`config.mk`:
```
export PLATFORM = ihp-sg13g2
export DESIGN_NAME = hps_st_byte_arbiter_flat
export DESIGN_NICKNAME = d
export VERILOG_FILES = /design/src/rtl/hps_st_arb_pkg.sv /design/src/rtl/hps_st_byte_arbiter_if.sv /design/src/rtl/hps_st_skid_buf.sv /design/src/rtl/hps_st_byte_arbiter.sv /design/src/flat_wrapper.sv
export SDC_FILE = /design/constraint.sdc
export NUM_CORES = 1
export LEC_CHECK = 0
export BUFFER_PORTS_ARGS = -buffer_cell sg13g2_buf_2
export CAP_MARGIN = 5
export CORE_MARGIN = 20
export CORE_UTILIZATION = 25
export DETAILED_ROUTE_END_ITERATION = 10
export GPL_ROUTABILITY_DRIVEN = 0
export SYNTH_ARGS = -nofsm -noshare
export SYNTH_HDL_FRONTEND = slang
export SYNTH_HIERARCHICAL = 1
export SYNTH_SLANG_ARGS = --single-unit
export TNS_END_PERCENT = 5
```
`constraint.sdc`:
```
create_clock -name clk -period 1.8 [get_ports clk]
set_clock_uncertainty 0.2 [all_clocks]
set_input_delay 0.09 -clock clk [delete_from_list [all_inputs] [get_ports clk]]
set_output_delay 0.09 -clock clk [all_outputs]
set_load 0.005 [all_outputs]
```
`src/rtl/hps_st_arb_pkg.sv`:
```
// Shared types for the packet-aware byte-stream arbiter and its output skid buffer.
// Optional macro HPS_ST_ARB_CHANNEL_EN adds a per-beat source channel field.
package hps_st_arb_pkg;

  typedef enum logic {
    ARB_IDLE   = 1'b0,
    ARB_LOCKED = 1'b1
  } arb_state_e;

  localparam int SKID_DEPTH = 2;
  localparam int CNT_W      = $clog2(SKID_DEPTH + 1);
  // Wide enough for the largest supported requester count (8).
  localparam int CH_W       = 3;

  typedef struct packed {
    logic [7:0]      data;
    logic            sop;
    logic            eop;
`ifdef HPS_ST_ARB_CHANNEL_EN
    logic [CH_W-1:0] channel;
`endif
  } beat_t;

endpackage

```
`src/rtl/hps_st_byte_arbiter_if.sv`:
```
// Avalon-ST bundle: NUM_REQ requester byte streams in, one arbitrated byte stream out.
// With HPS_ST_ARB_CHANNEL_EN defined the output also carries out_channel.
interface hps_st_byte_arbiter_if #(
  parameter int NUM_REQ = 4,
  parameter int IDX_W   = $clog2(NUM_REQ)
);

  logic [NUM_REQ-1:0]   in_valid;
  logic [8*NUM_REQ-1:0] in_data;
  logic [NUM_REQ-1:0]   in_startofpacket;
  logic [NUM_REQ-1:0]   in_endofpacket;
  logic [NUM_REQ-1:0]   in_ready;
  logic                 out_valid;
  logic [7:0]           out_data;
  logic                 out_startofpacket;
  logic                 out_endofpacket;
  logic                 out_ready;
`ifdef HPS_ST_ARB_CHANNEL_EN
  logic [IDX_W-1:0]     out_channel;
`endif

  // Environment side: drives the requesters and sinks the output stream.
  modport master (
    output in_valid, in_data, in_startofpacket, in_endofpacket, out_ready,
`ifdef HPS_ST_ARB_CHANNEL_EN
    input  out_channel,
`endif
    input  in_ready, out_valid, out_data, out_startofpacket, out_endofpacket
  );

  // Arbiter side.
  modport slave (
    input  in_valid, in_data, in_startofpacket, in_endofpacket, out_ready,
`ifdef HPS_ST_ARB_CHANNEL_EN
    output out_channel,
`endif
    output in_ready, out_valid, out_data, out_startofpacket, out_endofpacket
  );

endinterface

```
`src/rtl/hps_st_skid_buf.sv`:
```
// Two-entry FIFO holding arbitrated beats; the head entry drives the output stream.
// Beat width follows beat_t, which grows when HPS_ST_ARB_CHANNEL_EN is defined.
module hps_st_skid_buf
  import hps_st_arb_pkg::*;
(
  input  logic             clk,
  input  logic             reset,
  input  logic             push,
  input  beat_t            push_beat,
  input  logic             pop,
  output beat_t            head,
  output logic [CNT_W-1:0] count
);

  beat_t mem [SKID_DEPTH];
  logic  wr_ptr;
  logic  rd_ptr;
  logic  do_push;
  logic  do_pop;

  assign do_push = push & (count != CNT_W'(SKID_DEPTH));
  assign do_pop  = pop & (count != '0);

  // Storage is cleared too so the idle output bus reads zero after reset.
  always_ff @(posedge clk) begin
    if (reset) begin
      count  <= '0;
      wr_ptr <= 1'b0;
      rd_ptr <= 1'b0;
      mem[0] <= '0;
      mem[1] <= '0;
    end else begin
      if (do_push) begin
        mem[wr_ptr] <= push_beat;
        wr_ptr      <= ~wr_ptr;
      end
      if (do_pop) begin
        rd_ptr <= ~rd_ptr;
      end
      case ({do_push, do_pop})
        2'b10:   count <= count + CNT_W'(1);
        2'b01:   count <= count - CNT_W'(1);
        default: count <= count;
      endcase
    end
  end

  assign head = mem[rd_ptr];

endmodule

```
`src/rtl/hps_st_byte_arbiter.sv`:
```
// Packet-locked round-robin arbiter sharing one Avalon-ST byte channel among NUM_REQ sources.
// Define HPS_ST_ARB_CHANNEL_EN to expose the source index of each beat on out_channel.
module hps_st_byte_arbiter
  import hps_st_arb_pkg::*;
#(
  parameter int NUM_REQ = 4,
  parameter int IDX_W   = $clog2(NUM_REQ)
) (
  input  logic                clk,
  input  logic                reset,
  hps_st_byte_arbiter_if.slave st,
  output logic [NUM_REQ-1:0]  grant,
  output logic                busy
);

  arb_state_e         state;
  arb_state_e         state_nxt;
  logic [IDX_W-1:0]   gidx;
  logic [IDX_W-1:0]   gidx_nxt;
  logic [IDX_W-1:0]   last;
  logic [IDX_W-1:0]   last_nxt;
  logic [IDX_W:0]     cand;
  logic               found;
  logic [IDX_W-1:0]   scan_idx;
  logic [NUM_REQ-1:0] ready_vec;
  logic               push;
  logic               pop;
  beat_t              push_beat;
  beat_t              head;
  logic [CNT_W-1:0]   count;

  // Round-robin scan starting just after the last winner, wrapping at NUM_REQ.
  always_comb begin
    found    = 1'b0;
    scan_idx = '0;
    cand     = '0;
    for (int k = 0; k < NUM_REQ; k++) begin
      cand = {1'b0, last} + (IDX_W+1)'(k + 1);
      if (cand >= (IDX_W+1)'(NUM_REQ)) begin
        cand = cand - (IDX_W+1)'(NUM_REQ);
      end
      if (!found && st.in_valid[cand[IDX_W-1:0]]) begin
        found    = 1'b1;
        scan_idx = cand[IDX_W-1:0];
      end
    end
  end

  // Ready comes from the registered fill level only, keeping out_ready off this path.
  always_comb begin
    state_nxt = state;
    gidx_nxt  = gidx;
    last_nxt  = last;
    ready_vec = '0;
    push      = 1'b0;
    case (state)
      ARB_IDLE: begin
        if (found) begin
          state_nxt = ARB_LOCKED;
          gidx_nxt  = scan_idx;
          last_nxt  = scan_idx;
        end
      end
      ARB_LOCKED: begin
        ready_vec[gidx] = (count < CNT_W'(SKID_DEPTH));
        push            = st.in_valid[gidx] & ready_vec[gidx];
        if (push && st.in_endofpacket[gidx]) begin
          state_nxt = ARB_IDLE;
        end
      end
      default: state_nxt = ARB_IDLE;
    endcase
  end

  always_ff @(posedge clk) begin
    if (reset) begin
      state <= ARB_IDLE;
      gidx  <= '0;
      last  <= IDX_W'(NUM_REQ - 1);
    end else begin
      state <= state_nxt;
      gidx  <= gidx_nxt;
      last  <= last_nxt;
    end
  end

  always_comb begin
    push_beat      = '0;
    push_beat.data = st.in_data[{gidx, 3'b000} +: 8];
    push_beat.sop  = st.in_startofpacket[gidx];
    push_beat.eop  = st.in_endofpacket[gidx];
`ifdef HPS_ST_ARB_CHANNEL_EN
    push_beat.channel = CH_W'(gidx);
`endif
  end

  assign pop = st.out_valid & st.out_ready;

  hps_st_skid_buf u_skid (
    .clk       (clk),
    .reset     (reset),
    .push      (push),
    .push_beat (push_beat),
    .pop       (pop),
    .head      (head),
    .count     (count)
  );

  assign st.in_ready          = ready_vec;
  assign st.out_valid         = (count != '0);
  assign st.out_data          = head.data;
  assign st.out_startofpacket = head.sop;
  assign st.out_endofpacket   = head.eop;
`ifdef HPS_ST_ARB_CHANNEL_EN
  assign st.out_channel       = IDX_W'(head.channel);
`endif

  assign grant = (state == ARB_LOCKED) ? (NUM_REQ'(1) << gidx) : '0;
  assign busy  = (state == ARB_LOCKED) | (count != '0);

endmodule

```
`src/flat_wrapper.sv`:
```
// flat-port wrapper written by rule: the top's interface ports become plain ports
module hps_st_byte_arbiter_flat import hps_st_arb_pkg::*;
#(
  parameter int NUM_REQ = 4,
  parameter int IDX_W   = $clog2(NUM_REQ)
)
  (clk, reset, grant, busy, st_in_valid, st_in_data, st_in_startofpacket, st_in_endofpacket, st_out_ready, st_in_ready, st_out_valid, st_out_data, st_out_startofpacket, st_out_endofpacket);
  hps_st_byte_arbiter_if #(.NUM_REQ(NUM_REQ), .IDX_W(IDX_W)) st_i ();
  input  logic clk;
  input  logic reset;
  output logic [NUM_REQ-1:0] grant;
  output logic busy;
  input wire logic [$bits(st_i.in_valid)-1:0] st_in_valid;
  input wire logic [$bits(st_i.in_data)-1:0] st_in_data;
  input wire logic [$bits(st_i.in_startofpacket)-1:0] st_in_startofpacket;
  input wire logic [$bits(st_i.in_endofpacket)-1:0] st_in_endofpacket;
  input wire logic [$bits(st_i.out_ready)-1:0] st_out_ready;
  output wire logic [$bits(st_i.in_ready)-1:0] st_in_ready;
  output wire logic [$bits(st_i.out_valid)-1:0] st_out_valid;
  output wire logic [$bits(st_i.out_data)-1:0] st_out_data;
  output wire logic [$bits(st_i.out_startofpacket)-1:0] st_out_startofpacket;
  output wire logic [$bits(st_i.out_endofpacket)-1:0] st_out_endofpacket;
  assign st_i.in_valid = st_in_valid;
  assign st_i.in_data = st_in_data;
  assign st_i.in_startofpacket = st_in_startofpacket;
  assign st_i.in_endofpacket = st_in_endofpacket;
  assign st_i.out_ready = st_out_ready;
  assign st_in_ready = st_i.in_ready;
  assign st_out_valid = st_i.out_valid;
  assign st_out_data = st_i.out_data;
  assign st_out_startofpacket = st_i.out_startofpacket;
  assign st_out_endofpacket = st_i.out_endofpacket;
  hps_st_byte_arbiter #(.NUM_REQ(NUM_REQ), .IDX_W(IDX_W)) u_core (.clk(clk), .reset(reset), .st(st_i), .grant(grant), .busy(busy));
endmodule
```
# [After elaboration in Yosys (flattened, before gate mapping)]
# Memory sizes are Yosys's and may differ from the RTL's. A register that Yosys moved wholly into a read port is not among the register bits.
# Index checks and enable logic that the tools add are counted.
[classes] n_div=0 eq_ne=3 bitwise=9 shifts=2 n_mux=47 reduce_logical=12 add_sub_neg=10 n_mul=0 order_cmp=11
[ops] op="32-bit by 6-bit indexed part select with 8-bit output" count=1
[ops] op="1-bit 2-to-1 mux" count=25
[ops] op="1-bit binary-select mux with 2-bit select" count=8
[ops] op="2-bit 2-to-1 mux" count=8
[ops] op="2-bit by 3-bit less-than comparator with 1-bit output, second input constant" count=5
[ops] op="3-bit greater-or-equal comparator, second input constant" count=4
[ops] op="10-bit 2-to-1 mux" count=1
[ops] op="10-bit OR reduction" count=1
[ops] op="2-bit by 1-bit subtractor with 2-bit output, second input constant" count=5
[ops] op="4-bit 2-to-1 mux" count=2
[ops] op="2-bit by 2-bit adder with 3-bit output, second input constant" count=2
[ops] op="1-bit logical AND" count=5
[ops] op="1-bit AND" count=4
[ops] op="4-bit AND" count=1
[ops] op="2-bit one-hot mux with 2 select lines" count=1
[ops] op="2-bit nonzero test" count=2
[ops] op="1-bit by 2-bit << shifter with 4-bit output, first input constant" count=1
[ops] op="2-bit by 1-bit adder with 3-bit output, second input constant" count=1
[ops] op="2-bit by 3-bit adder with 3-bit output, second input constant" count=1
[ops] op="1-bit zero test" count=3
[ops] op="1-bit inverter" count=3
[ops] op="2-bit by 1-bit adder with 2-bit output, second input constant" count=1
[ops] op="1-bit demux with 2-bit select" count=1
[ops] op="2-bit by 1-bit equality test with 1-bit output, second input constant" count=1
[ops] op="other kinds (7)" count=7
[totals] elab_cells=101 mem_bits_ro=0 inputBits=47 regBits=9 out_inout_bits=20 n_memories=1 latch_bits=0 ram_bits=20
[memory_table] memory="u_core.u_skid.mem" depth=2 width=10 read_ports=1 rd_ports_with_merged_regs=1 write_ports=2 line="hps_st_skid_buf.sv:15" text="beat_t mem [SKID_DEPTH];"

# [Longest topological paths before layout]
# Gate-level depths: netlist of run 1.
[depth] depth_word=17 mapped_depth=6 ltp_nobuf=5

# [Modules after synthesis]
# Netlist of run 1, hierarchy kept.
[modules_own_cells] mod="hps_st_skid_buf" seq_area_each_um2=1224.7 cells_each=114 area_per_inst_um2=2327.9 instances=1
[modules_own_cells] mod="hps_st_byte_arbiter" seq_area_each_um2=244.9 cells_each=77 area_per_inst_um2=1255.6 instances=1

# [Least setup slack after synthesis of run 1]
# OpenSTA, ideal clock, no wires.
[synth_timing] path_kind="flip-flop to flip-flop" startpoint="reg u_core.gidx[0]" endpoint="mem u_core/u_skid/mem[0][7] in the netlist's numbering" synth_period_minus_slack_ns=1.409 t_arrival_ns=1.090 setup_ns=0.118 stages_incl_launch_ff=7 required_time_ns=1.482 n_path_buf=2 slack_ns=0.391 cell_sequence="dfrbpq_1 -> buf_8 -> mux4_1 -> nor2b_1 -> nand3_1 -> buf_4 -> mux2_1"
[synth_lines] element="start: declaration" line="hps_st_byte_arbiter.sv:18" text="logic [IDX_W-1:0] gidx;"
[synth_lines] element="start signal: assignment" line="hps_st_byte_arbiter.sv:82" text="gidx <= gidx_nxt;"
[synth_lines] element="end: declaration" line="hps_st_skid_buf.sv:15"

==> flow_summary.html, run 1 <==
<table>
<tr><th>Metric</th><th>Value</th></tr>
<tr><th colspan="2">Worst setup path</th></tr>
<tr><td>Critical Path AT</td><td>1.44 ns</td></tr>
<tr><td>Crit-path cells</td><td>dlygate4sd3_1, buf_2, mux4_1, nor2b_1, nand3_1, buf_1, mux2_1</td></tr>
<tr><td>Worst setup slack for register-to-register paths</td><td>about 0.35 ns</td></tr>
<tr><td>Category of the worst setup path launch point</td><td>input pin</td></tr>
<tr><td>Worst reg2reg path endpoint</td><td>u_core/u_skid/mem[0][5]</td></tr>
<tr><td>Slowest cell delay on critical path</td><td>0.35 ns</td></tr>
<tr><td>Launch point of the worst reg-to-reg path</td><td>u_core/u_skid/count[1]</td></tr>
<tr><td>Critical Path Sink Type</td><td>flop</td></tr>
<tr><td>Critical Setup Path Class</td><td>input pin to flop</td></tr>
<tr><td>Data required time of the critical path</td><td>1.70 ns</td></tr>
<tr><td>Critical path fanouts, max</td><td>7</td></tr>
<tr><td>Worst Reg-to-Reg Cells</td><td>5</td></tr>
<tr><td>Max stage delay cell, worst path</td><td>sg13g2_dlygate4sd3_1</td></tr>
<tr><th colspan="2">Routing</th></tr>
<tr><td>Metal3 wire len</td><td>3210 um</td></tr>
<tr><td>Number of routed nets with antenna violations</td><td>0</td></tr>
<tr><td># DRC</td><td>0</td></tr>
<tr><td>Final wirelength</td><td>7810 um</td></tr>
<tr><td>DR vias/cell</td><td>5.25</td></tr>
<tr><td>WL Metal2</td><td>4560 um</td></tr>
<tr><td>Total iterations of the first detailed-routing run</td><td>4</td></tr>
<tr><td>Wire length on Metal4</td><td>around 34 um</td></tr>
<tr><td>Routed wire per std cell</td><td>between 20 and 30 um</td></tr>
<tr><td>Iteration-0 DRC Markers</td><td>50</td></tr>
<tr><td>Vias</td><td>roughly 1.6k</td></tr>
<tr><th colspan="2">Global route</th></tr>
<tr><td>Number of antenna violations at the first check in global routing</td><td>0</td></tr>
<tr><td>Overall fraction of global-route tracks in use</td><td>4.09%</td></tr>
<tr><td>Largest net degree at the start of global routing</td><td>9</td></tr>
<tr><td>Total gr overflow</td><td>0</td></tr>
<tr><td>Via count of the first global-routing pass</td><td>roughly 1.7k</td></tr>
<tr><td>Global-route wire length before repair</td><td>11,500 um</td></tr>
<tr><th colspan="2">Clock tree</th></tr>
<tr><td>Number of buffers inserted to repair setup after CTS</td><td>0</td></tr>
<tr><td>Max H-tree Level</td><td>3</td></tr>
<tr><td>Cts bufs inserted</td><td>9</td></tr>
<tr><td>TritonCTS Sinks</td><td>30</td></tr>
<tr><td>Worst-Skew Late Latency</td><td>0.22 ns</td></tr>
<tr><td>Clock-pin slew on the worst setup and hold paths</td><td>0.03 ns</td></tr>
<tr><td>Cell at the root of the clock tree</td><td>sg13g2_buf_4</td></tr>
<tr><td>Resized Gates After CTS</td><td>0</td></tr>
<tr><td>Max Root-Sink Buffers</td><td>2</td></tr>
<tr><td>Clock tree from TritonCTS</td><td>done</td></tr>
<tr><th colspan="2">Final layout</th></tr>
<tr><td>Final net count</td><td>about 350</td></tr>
<tr><td>Most common cell after layout, fill and taps aside</td><td>sg13g2_buf_2</td></tr>
<tr><td>Final design area excluding fillers</td><td>4550 um^2</td></tr>
<tr><td>Commonest cells after routing, fill and taps aside</td><td>sg13g2_buf_2, sg13g2_nor2b_1, sg13g2_mux2_1</td></tr>
<tr><td>Filler cell count in the final layout</td><td>910</td></tr>
<tr><td>Area Overhead vs Synth</td><td>27.0%</td></tr>
<tr><td># diodes</td><td>0</td></tr>
<tr><td>Cell Count, Final, Fillers Out</td><td>between 300 and 400</td></tr>
<tr><td>Share of layout cells above drive strength 1</td><td>24.8%</td></tr>
<tr><th colspan="2">Floorplan</th></tr>
<tr><td>Total Die Area</td><td>between 20,000 and 30,000 um^2</td></tr>
<tr><td>Vertical die dimension</td><td>160 um</td></tr>
<tr><td>Placeable core region</td><td>~14,000 um^2</td></tr>
<tr><td>Initial cell density of the core</td><td>26.4%</td></tr>
<tr><td>Die extent in x</td><td>160 um</td></tr>
<tr><td>Cell Rows</td><td>30</td></tr>
<tr><td>I/O pin count</td><td>67</td></tr>
<tr><td>Number of well taps</td><td>0</td></tr>
<tr><th colspan="2">Placement</th></tr>
<tr><td>Placed cell areas</td><td>4360 um^2</td></tr>
<tr><td>DP Cell Count</td><td>~290</td></tr>
<tr><td>Placed wire-length estimate after detailed placement</td><td>about 6500 um</td></tr>
<tr><td>Number of port buffers</td><td>66</td></tr>
<tr><th colspan="2">Timing</th></tr>
<tr><td>Pins over their fanout limit</td><td>0</td></tr>
<tr><td>Top achievable clock speed</td><td>0.647 GHz</td></tr>
<tr><td>Final Slew Violations</td><td>0</td></tr>
<tr><td>Time the final worst path needs with I/O delays and setup</td><td>between 1.5 and 2 ns</td></tr>
<tr><td>Worst max-slew margin expressed relative to the limit</td><td>86.7%</td></tr>
<tr><td>Final setup vio count</td><td>0</td></tr>
<tr><td>RSZ-0062 raised after global routing</td><td>no</td></tr>
<tr><td>Setup Total Neg Slack</td><td>0 ns</td></tr>
<tr><td>Slew at the pin with the worst max-slew slack</td><td>0.333 ns</td></tr>
<tr><td>Number of failing hold endpoints at the final stage</td><td>0</td></tr>
<tr><td>Final period utilization</td><td>between 80% and 90%</td></tr>
<tr><th colspan="2">Power and ir drop</th></tr>
<tr><td>Power dissipated by switching net loads</td><td>0.321 mW</td></tr>
<tr><td>Register share of total power</td><td>58.4%</td></tr>
<tr><td>Leakage Power</td><td>roughly 580 nW</td></tr>
<tr><td>Cell Int Power</td><td>1.35 mW</td></tr>
<tr><td>Combinational cell fraction of total power</td><td>21.2%</td></tr>
<tr><td>Sw frac</td><td>19.2%</td></tr>
<tr><td>Power density relative to cell area</td><td>368 nW/um^2</td></tr>
<tr><td>Worst VDD drop</td><td>about 3400 uV</td></tr>
<tr><td>Relative contribution of the clock network to total power</td><td>20.4%</td></tr>
<tr><th colspan="2">Yosys</th></tr>
<tr><td>Share of the synthesized area in the top cell type</td><td>between 40% and 50%</td></tr>
<tr><td>Post-Syn Area</td><td>roughly 3600 um^2</td></tr>
<tr><td>Post-synthesis register bit count</td><td>30</td></tr>
<tr><td>Count of distinct cell types in the synthesized netlist</td><td>26</td></tr>
<tr><td>Syn Area/Cell</td><td>18.8 um^2</td></tr>
<tr><td>Cell count after synthesis</td><td>191</td></tr>
<tr><td>Number of warnings printed during yosys synthesis</td><td>5</td></tr>
<tr><td>Largest area contributor in the netlist</td><td>sg13g2_dfrbpq_1</td></tr>
<tr><td>Ranking of synthesized cells by area</td><td>sg13g2_dfrbpq_1, sg13g2_mux2_1, sg13g2_mux4_1</td></tr>
<tr><td>Seq/Total Area, Yosys</td><td>41.0%</td></tr>
<tr><th colspan="2">Worst hold path</th></tr>
<tr><td>Number of cells on the worst hold path</td><td>4</td></tr>
<tr><td>Worst Hold Path EP</td><td>u_core/last[0]</td></tr>
<tr><td>Hold Path Origin</td><td>st_in_valid[0]</td></tr>
<tr><td>Hold Path Class</td><td>input pin to flop</td></tr>
<tr><th colspan="2">Status</th></tr>
<tr><td>Result of the run</td><td>finished, final reports clean</td></tr>
<tr><th colspan="2">Run</th></tr>
<tr><td>Number of max-cap violations</td><td>0</td></tr>
</table>
==> cell usage after synthesis, drive strengths merged <==
library cell	instances
a21o	5
a21oi	11
a221oi	2
and2	2
buf	12
dfrbpq	30
inv	8
mux2	31
mux4	11
nand2	6
nand2b	8
nand3	4
nand3b	1
nor2	5
nor2b	34
nor3	8
nor4	1
o21ai	7
or2	2
tiehi	2
xor2	1
==> power groups by stage <==
stage	logic, mW	clock network (mW)	registers, mW
floorplan	0.258	0	0.982
global placement	0.351	0	0.987
detailed placement	0.355	0	0.989
CTS	0.361	0.353	0.979
global route	0.388	0.376	0.982
finish	0.354	0.342	0.979
==> worst max path at each step <==
stage	start	endpoint	slack, ns
finish	st_in_valid[1]	u_core/u_skid/mem[0][5]	0.26
global route	st_in_valid[1]	u_core/u_skid/mem[0][4]	0.17
CTS	st_in_valid[1]	u_core/u_skid/mem[0][6]	0.25
detailed placement	u_core/u_skid/count[1]	u_core/u_skid/mem[0][6]	0.34
global placement	u_core/gidx[0]	u_core/u_skid/mem[1][6]	0.38
floorplan	u_core/gidx[0]	u_core/u_skid/mem[0][7]	0.39
==> final cells by class <==
class / instances / area, um^2 / share of cell area [%]
clock inverter: 2 / 10.9 / 0.239
multi-input combinational: 139 / 1890 / 41.5
tie: 30 / 218 / 4.78
sequential: 30 / 1470 / 32.3
clock buffer: 9 / 131 / 2.87
timing repair buffer: 89 / 793 / 17.4
inverter: 8 / 43.5 / 0.957
==> through the flow <==
step	total power [mW]	hold slack, ns	util (%)	setup WS, ns
global placement	1.34	0.136	32.2	0.376
finish	1.68	0.0305	33.6	0.255
CTS	1.69	0.0148	33.6	0.251
detailed placement	1.34	0.144	32.2	0.339
floorplan	1.24	-0.0573	-	0.391
global route	1.75	0.0380	33.6	0.173
==> worst max-delay path, delay by kind of cell <==
kind	cells	cell delay [ns]
muxes	2	0.34
buffers and inverters	3	0.66
and+or+nand+nor	2	0.35
==> layer usage <==
metal	share of wire (%)	GRT usage [%]
Metal5	0	0
Metal2	58	10.3
Metal3	41	6.51
Metal4	0.44	0
==> flip-flops by register name, indices dropped and copies added, names as in the netlist, named ones only <==
name,flops
u_core/last,2
u_core/u_skid/mem,20
u_core/gidx,2
u_core/state,1
u_core/u_skid/wr_ptr,1
u_core/u_skid/rd_ptr,1
u_core/u_skid/count,2
==> cells by family after synthesis <==
family | count (synthesis) | synth area share [%]
compound gates | 25 | 7.14
xor+xnor | 1 | 0.405
buf+inv | 20 | 5.92
flops | 30 | 41.0
mux | 42 | 27.4
other cells | 2 | 0.405
simple gates | 71 | 17.7
==> timing repair <==
item,4_1_cts,5_1_grt
hold endpoints to repair,7,0
endpoints found under the setup margin,0,0
hold buffers,3,0
No activity file was read; power rests on OpenSTA's default activity.
==> run 2: changes to the inputs <==
Settings changed: CORE_MARGIN 20 to not set.
==> run 2 against run 1 <==
Hold slack lost 0.011 ns. Non-clock buffer count shrank 2. Fmax grew 2.4%. Global-route usage grew 0.31 points. Die area shrank 6.2%. Utilization shrank 1.1 points. Sequential share of layout area grew 0.10 points. Count of clock-buffer cells in the layout is the same. First-iteration DRC count grew 70%. Combinational power shrank 2%.
==> flow_summary.html, run 2 (synthesis gave the netlist of run 1 again) <==
<table>
<tr><th>Metric</th><th>Value</th></tr>
<tr><th colspan="2">Status</th></tr>
<tr><td>Result of the run</td><td>finished, final reports clean (unchanged)</td></tr>
<tr><th colspan="2">Timing</th></tr>
<tr><td>Worst max-slew margin expressed relative to the limit</td><td>89.8% (was 86.7%)</td></tr>
<tr><td>Top achievable clock speed</td><td>0.663 GHz (was 0.647 GHz)</td></tr>
<tr><td>Number of failing hold endpoints at the final stage</td><td>0 (unchanged)</td></tr>
<tr><td>Time the final worst path needs with I/O delays and setup</td><td>1.51 ns (was 1.54 ns)</td></tr>
<tr><td>Hold_ws</td><td>0.0192 ns (was 0.0305 ns)</td></tr>
<tr><td>Final setup vio count</td><td>0 (unchanged)</td></tr>
<tr><td>Setup Total Neg Slack</td><td>0 ns (unchanged)</td></tr>
<tr><td>Slew at the pin with the worst max-slew slack</td><td>0.256 ns (was 0.333 ns)</td></tr>
<tr><td>Final Slew Violations</td><td>0 (unchanged)</td></tr>
<tr><td>Final period utilization</td><td>83.8% (was 85.8%)</td></tr>
<tr><td>Pins over their fanout limit</td><td>0 (unchanged)</td></tr>
<tr><td>RSZ-0062 raised after global routing</td><td>no (unchanged)</td></tr>
<tr><th colspan="2">Routing</th></tr>
<tr><td>WL Metal2</td><td>4480 um (was 4560 um)</td></tr>
<tr><td># DRC</td><td>0 (unchanged)</td></tr>
<tr><td>Total iterations of the first detailed-routing run</td><td>4 (unchanged)</td></tr>
<tr><td>DR vias/cell</td><td>5.24 (was 5.25)</td></tr>
<tr><td>Number of routed nets with antenna violations</td><td>0 (unchanged)</td></tr>
<tr><td>Metal3 wire len</td><td>3140 um (was 3210 um)</td></tr>
<tr><td>Final wirelength</td><td>7690 um (was 7810 um)</td></tr>
<tr><td>Routed wire per std cell</td><td>25.2 um (was 25.4 um)</td></tr>
<tr><td>Top sig layer</td><td>Metal4 (unchanged)</td></tr>
<tr><td>Vias</td><td>1,597 (was 1,612)</td></tr>
<tr><td>Wire length on Metal4</td><td>65 um (was 34 um)</td></tr>
<tr><td>Iteration-0 DRC Markers</td><td>85 (was 50)</td></tr>
<tr><th colspan="2">Global route</th></tr>
<tr><td>Overall fraction of global-route tracks in use</td><td>4.40% (was 4.09%)</td></tr>
<tr><td>Global-route wire length before repair</td><td>11,600 um (was 11,500 um)</td></tr>
<tr><td>Via count of the first global-routing pass</td><td>1,735 (was 1,708)</td></tr>
<tr><td>Largest net degree at the start of global routing</td><td>9 (unchanged)</td></tr>
<tr><td>Number of antenna violations at the first check in global routing</td><td>0 (unchanged)</td></tr>
<tr><td>Total gr overflow</td><td>0 (unchanged)</td></tr>
<tr><th colspan="2">Worst setup path</th></tr>
<tr><td>Crit-path cells</td><td>dlygate4sd3_1, buf_2, mux4_1, nor2b_1, nand3_1, buf_1, mux2_1 (unchanged)</td></tr>
<tr><td>Max stage delay cell, worst path</td><td>sg13g2_dlygate4sd3_1 (unchanged)</td></tr>
<tr><td>CP delay by family, top</td><td>buffers and inverters (unchanged)</td></tr>
<tr><td>Critical Path AT</td><td>1.41 ns (was 1.44 ns)</td></tr>
<tr><td>Category of the worst setup path launch point</td><td>input pin (unchanged)</td></tr>
<tr><td>Critical Path Sink Type</td><td>flop (unchanged)</td></tr>
<tr><td>Worst Reg-to-Reg Cells</td><td>5 (unchanged)</td></tr>
<tr><td>Slowest cell delay on critical path</td><td>0.34 ns (was 0.35 ns)</td></tr>
<tr><td>Critical path fanouts, max</td><td>7 (unchanged)</td></tr>
<tr><td>Crit path buf inv count</td><td>3 (unchanged)</td></tr>
<tr><td>Critical Setup Path Class</td><td>input pin to flop (unchanged)</td></tr>
<tr><td>Data required time of the critical path</td><td>1.70 ns (about the same)</td></tr>
<tr><td>Logic depth of the worst setup path including buffers</td><td>7 (unchanged)</td></tr>
<tr><th colspan="2">Clock tree</th></tr>
<tr><td>Max H-tree Level</td><td>3 (unchanged)</td></tr>
<tr><td>Cell at the root of the clock tree</td><td>sg13g2_buf_4 (unchanged)</td></tr>
<tr><td>Clock tree from TritonCTS</td><td>done (unchanged)</td></tr>
<tr><td>Clock-pin slew on the worst setup and hold paths</td><td>0.04 ns (was 0.03 ns)</td></tr>
<tr><td>Worst-Skew Late Latency</td><td>0.22 ns (about the same)</td></tr>
<tr><td>Number of buffers inserted to repair setup after CTS</td><td>0 (unchanged)</td></tr>
<tr><td>Cts bufs inserted</td><td>9 (unchanged)</td></tr>
<tr><td>TritonCTS Sinks</td><td>30 (unchanged)</td></tr>
<tr><td>Max Root-Sink Buffers</td><td>2 (unchanged)</td></tr>
<tr><th colspan="2">Power and ir drop</th></tr>
<tr><td>Leakage Power</td><td>606 nW (was 581 nW)</td></tr>
<tr><td>Power density relative to cell area</td><td>369 nW/um^2 (was 368 nW/um^2)</td></tr>
<tr><td>Worst VDD drop</td><td>2770 uV (was 3380 uV)</td></tr>
<tr><th colspan="2">Placement</th></tr>
<tr><td>Number of port buffers</td><td>66 (unchanged)</td></tr>
<tr><td>Placed wire-length estimate after detailed placement</td><td>6450 um (was 6480 um)</td></tr>
<tr><td>Placed cell areas</td><td>4350 um^2 (was 4360 um^2)</td></tr>
<tr><th colspan="2">Final layout</th></tr>
<tr><td>Top register by number of flip-flops</td><td>u_core/u_skid/mem (unchanged)</td></tr>
<tr><td>Number of flip-flops in the largest register</td><td>20 (unchanged)</td></tr>
<tr><td>Commonest cells after routing, fill and taps aside</td><td>sg13g2_buf_2, sg13g2_nor2b_1, sg13g2_mux2_1 (unchanged)</td></tr>
<tr><td>Final net count</td><td>352 (was 354)</td></tr>
<tr><td>Most common cell after layout, fill and taps aside</td><td>sg13g2_buf_2 (unchanged)</td></tr>
<tr><td>Share of layout cells above drive strength 1</td><td>24.9% (was 24.8%)</td></tr>
<tr><td># diodes</td><td>0 (unchanged)</td></tr>
<tr><td>Filler cell count in the final layout</td><td>932 (was 910)</td></tr>
<tr><td>Final design area excluding fillers</td><td>4540 um^2 (was 4550 um^2)</td></tr>
<tr><td>Area Overhead vs Synth</td><td>26.6% (was 27.0%)</td></tr>
<tr><th colspan="2">Floorplan</th></tr>
<tr><td>Vertical die dimension</td><td>155 um (was 160 um)</td></tr>
<tr><td>Die extent in x</td><td>155 um (was 160 um)</td></tr>
<tr><td>Initial cell density of the core</td><td>25.7% (was 26.4%)</td></tr>
<tr><td>Number of well taps</td><td>0 (unchanged)</td></tr>
<tr><td>Placeable core region</td><td>13,900 um^2 (was 13,600 um^2)</td></tr>
<tr><td>I/O pin count</td><td>67 (unchanged)</td></tr>
<tr><td>Total Die Area</td><td>23,900 um^2 (was 25,500 um^2)</td></tr>
<tr><td>Cell Rows</td><td>31 (was 30)</td></tr>
<tr><th colspan="2">Worst hold path</th></tr>
<tr><td>Hold Path Class</td><td>input pin to flop (unchanged)</td></tr>
<tr><td>Number of cells on the worst hold path</td><td>4 (unchanged)</td></tr>
<tr><th colspan="2">Run</th></tr>
<tr><td>Number of max-cap violations</td><td>0 (unchanged)</td></tr>
</table>
run 2: cell types whose count changed in the layout (fill, tap and decap cells not counted):
cell / before / now
sg13g2_buf_1: 20 / 18
run 2: power breakdown:
| part | internal, mW | switching (mW) |
|---|---|---|
| sequential | 0.959 | 0.0274 |
| combinational | 0.208 | 0.138 |
| clock | 0.186 | 0.158 |
run 2: path summary, 6_finish.rpt:
kind	slack (ns)	startpoint	end
worst max-delay path	0.29	st_in_valid[1]	u_core/u_skid/mem[0][0]
worst min-delay path	0.02	st_in_valid[0]	u_core/gidx[0]
worst max register to register	0.30	u_core/gidx[0]	u_core/u_skid/mem[0][0]
worst min register to register	0.15	u_core/last[1]	u_core/last[1]
run 2: what timing repair did:
| action | in CTS | in global routing |
|---|---|---|
| hold buffers | 3 | 0 |
| endpoints found under the hold margin | 4 | 0 |
| resized for setup | 0 | 0 |
run 2: area by class of cell:
| type | count | area, um^2 | area share (%) |
|---|---|---|---|
| Multi-Input combinational cell | 139 | 1890 | 41.6 |
| Sequential cell | 30 | 1470 | 32.4 |
| Timing Repair Buffer | 87 | 778 | 17.2 |
| Tie cell | 30 | 218 | 4.80 |
| Clock buffer | 9 | 131 | 2.88 |
| Inverter | 8 | 43.5 | 0.960 |
| Clock inverter | 2 | 10.9 | 0.240 |
run 2: metrics by stage:
step	power [mW]	std cells	utilization, %	worst slack (ns)
6_report	1.68	305	32.5	0.292
3_5_place_dp	1.34	291	31.2	0.314
3_3_place_gp	1.33	291	31.2	0.365
4_1_cts	1.69	305	32.5	0.286
2_1_floorplan	1.24	219	-	0.391
5_1_grt	1.76	305	32.5	0.209
run 2: tightest hold or removal path, stage by stage:
cell	delay, ns
sg13g2_buf_2	0.10
sg13g2_nor4_1	0.07
sg13g2_nor2_1	0.08
sg13g2_a21oi_1	0.07
run 2: layer usage:
layer   vias to the layer above  global-route usage (%)
Metal5                        -                       0
Metal4                        0                       0
Metal3                       12                    6.59
Metal2                      682                    11.6
Metal1                      903                       -
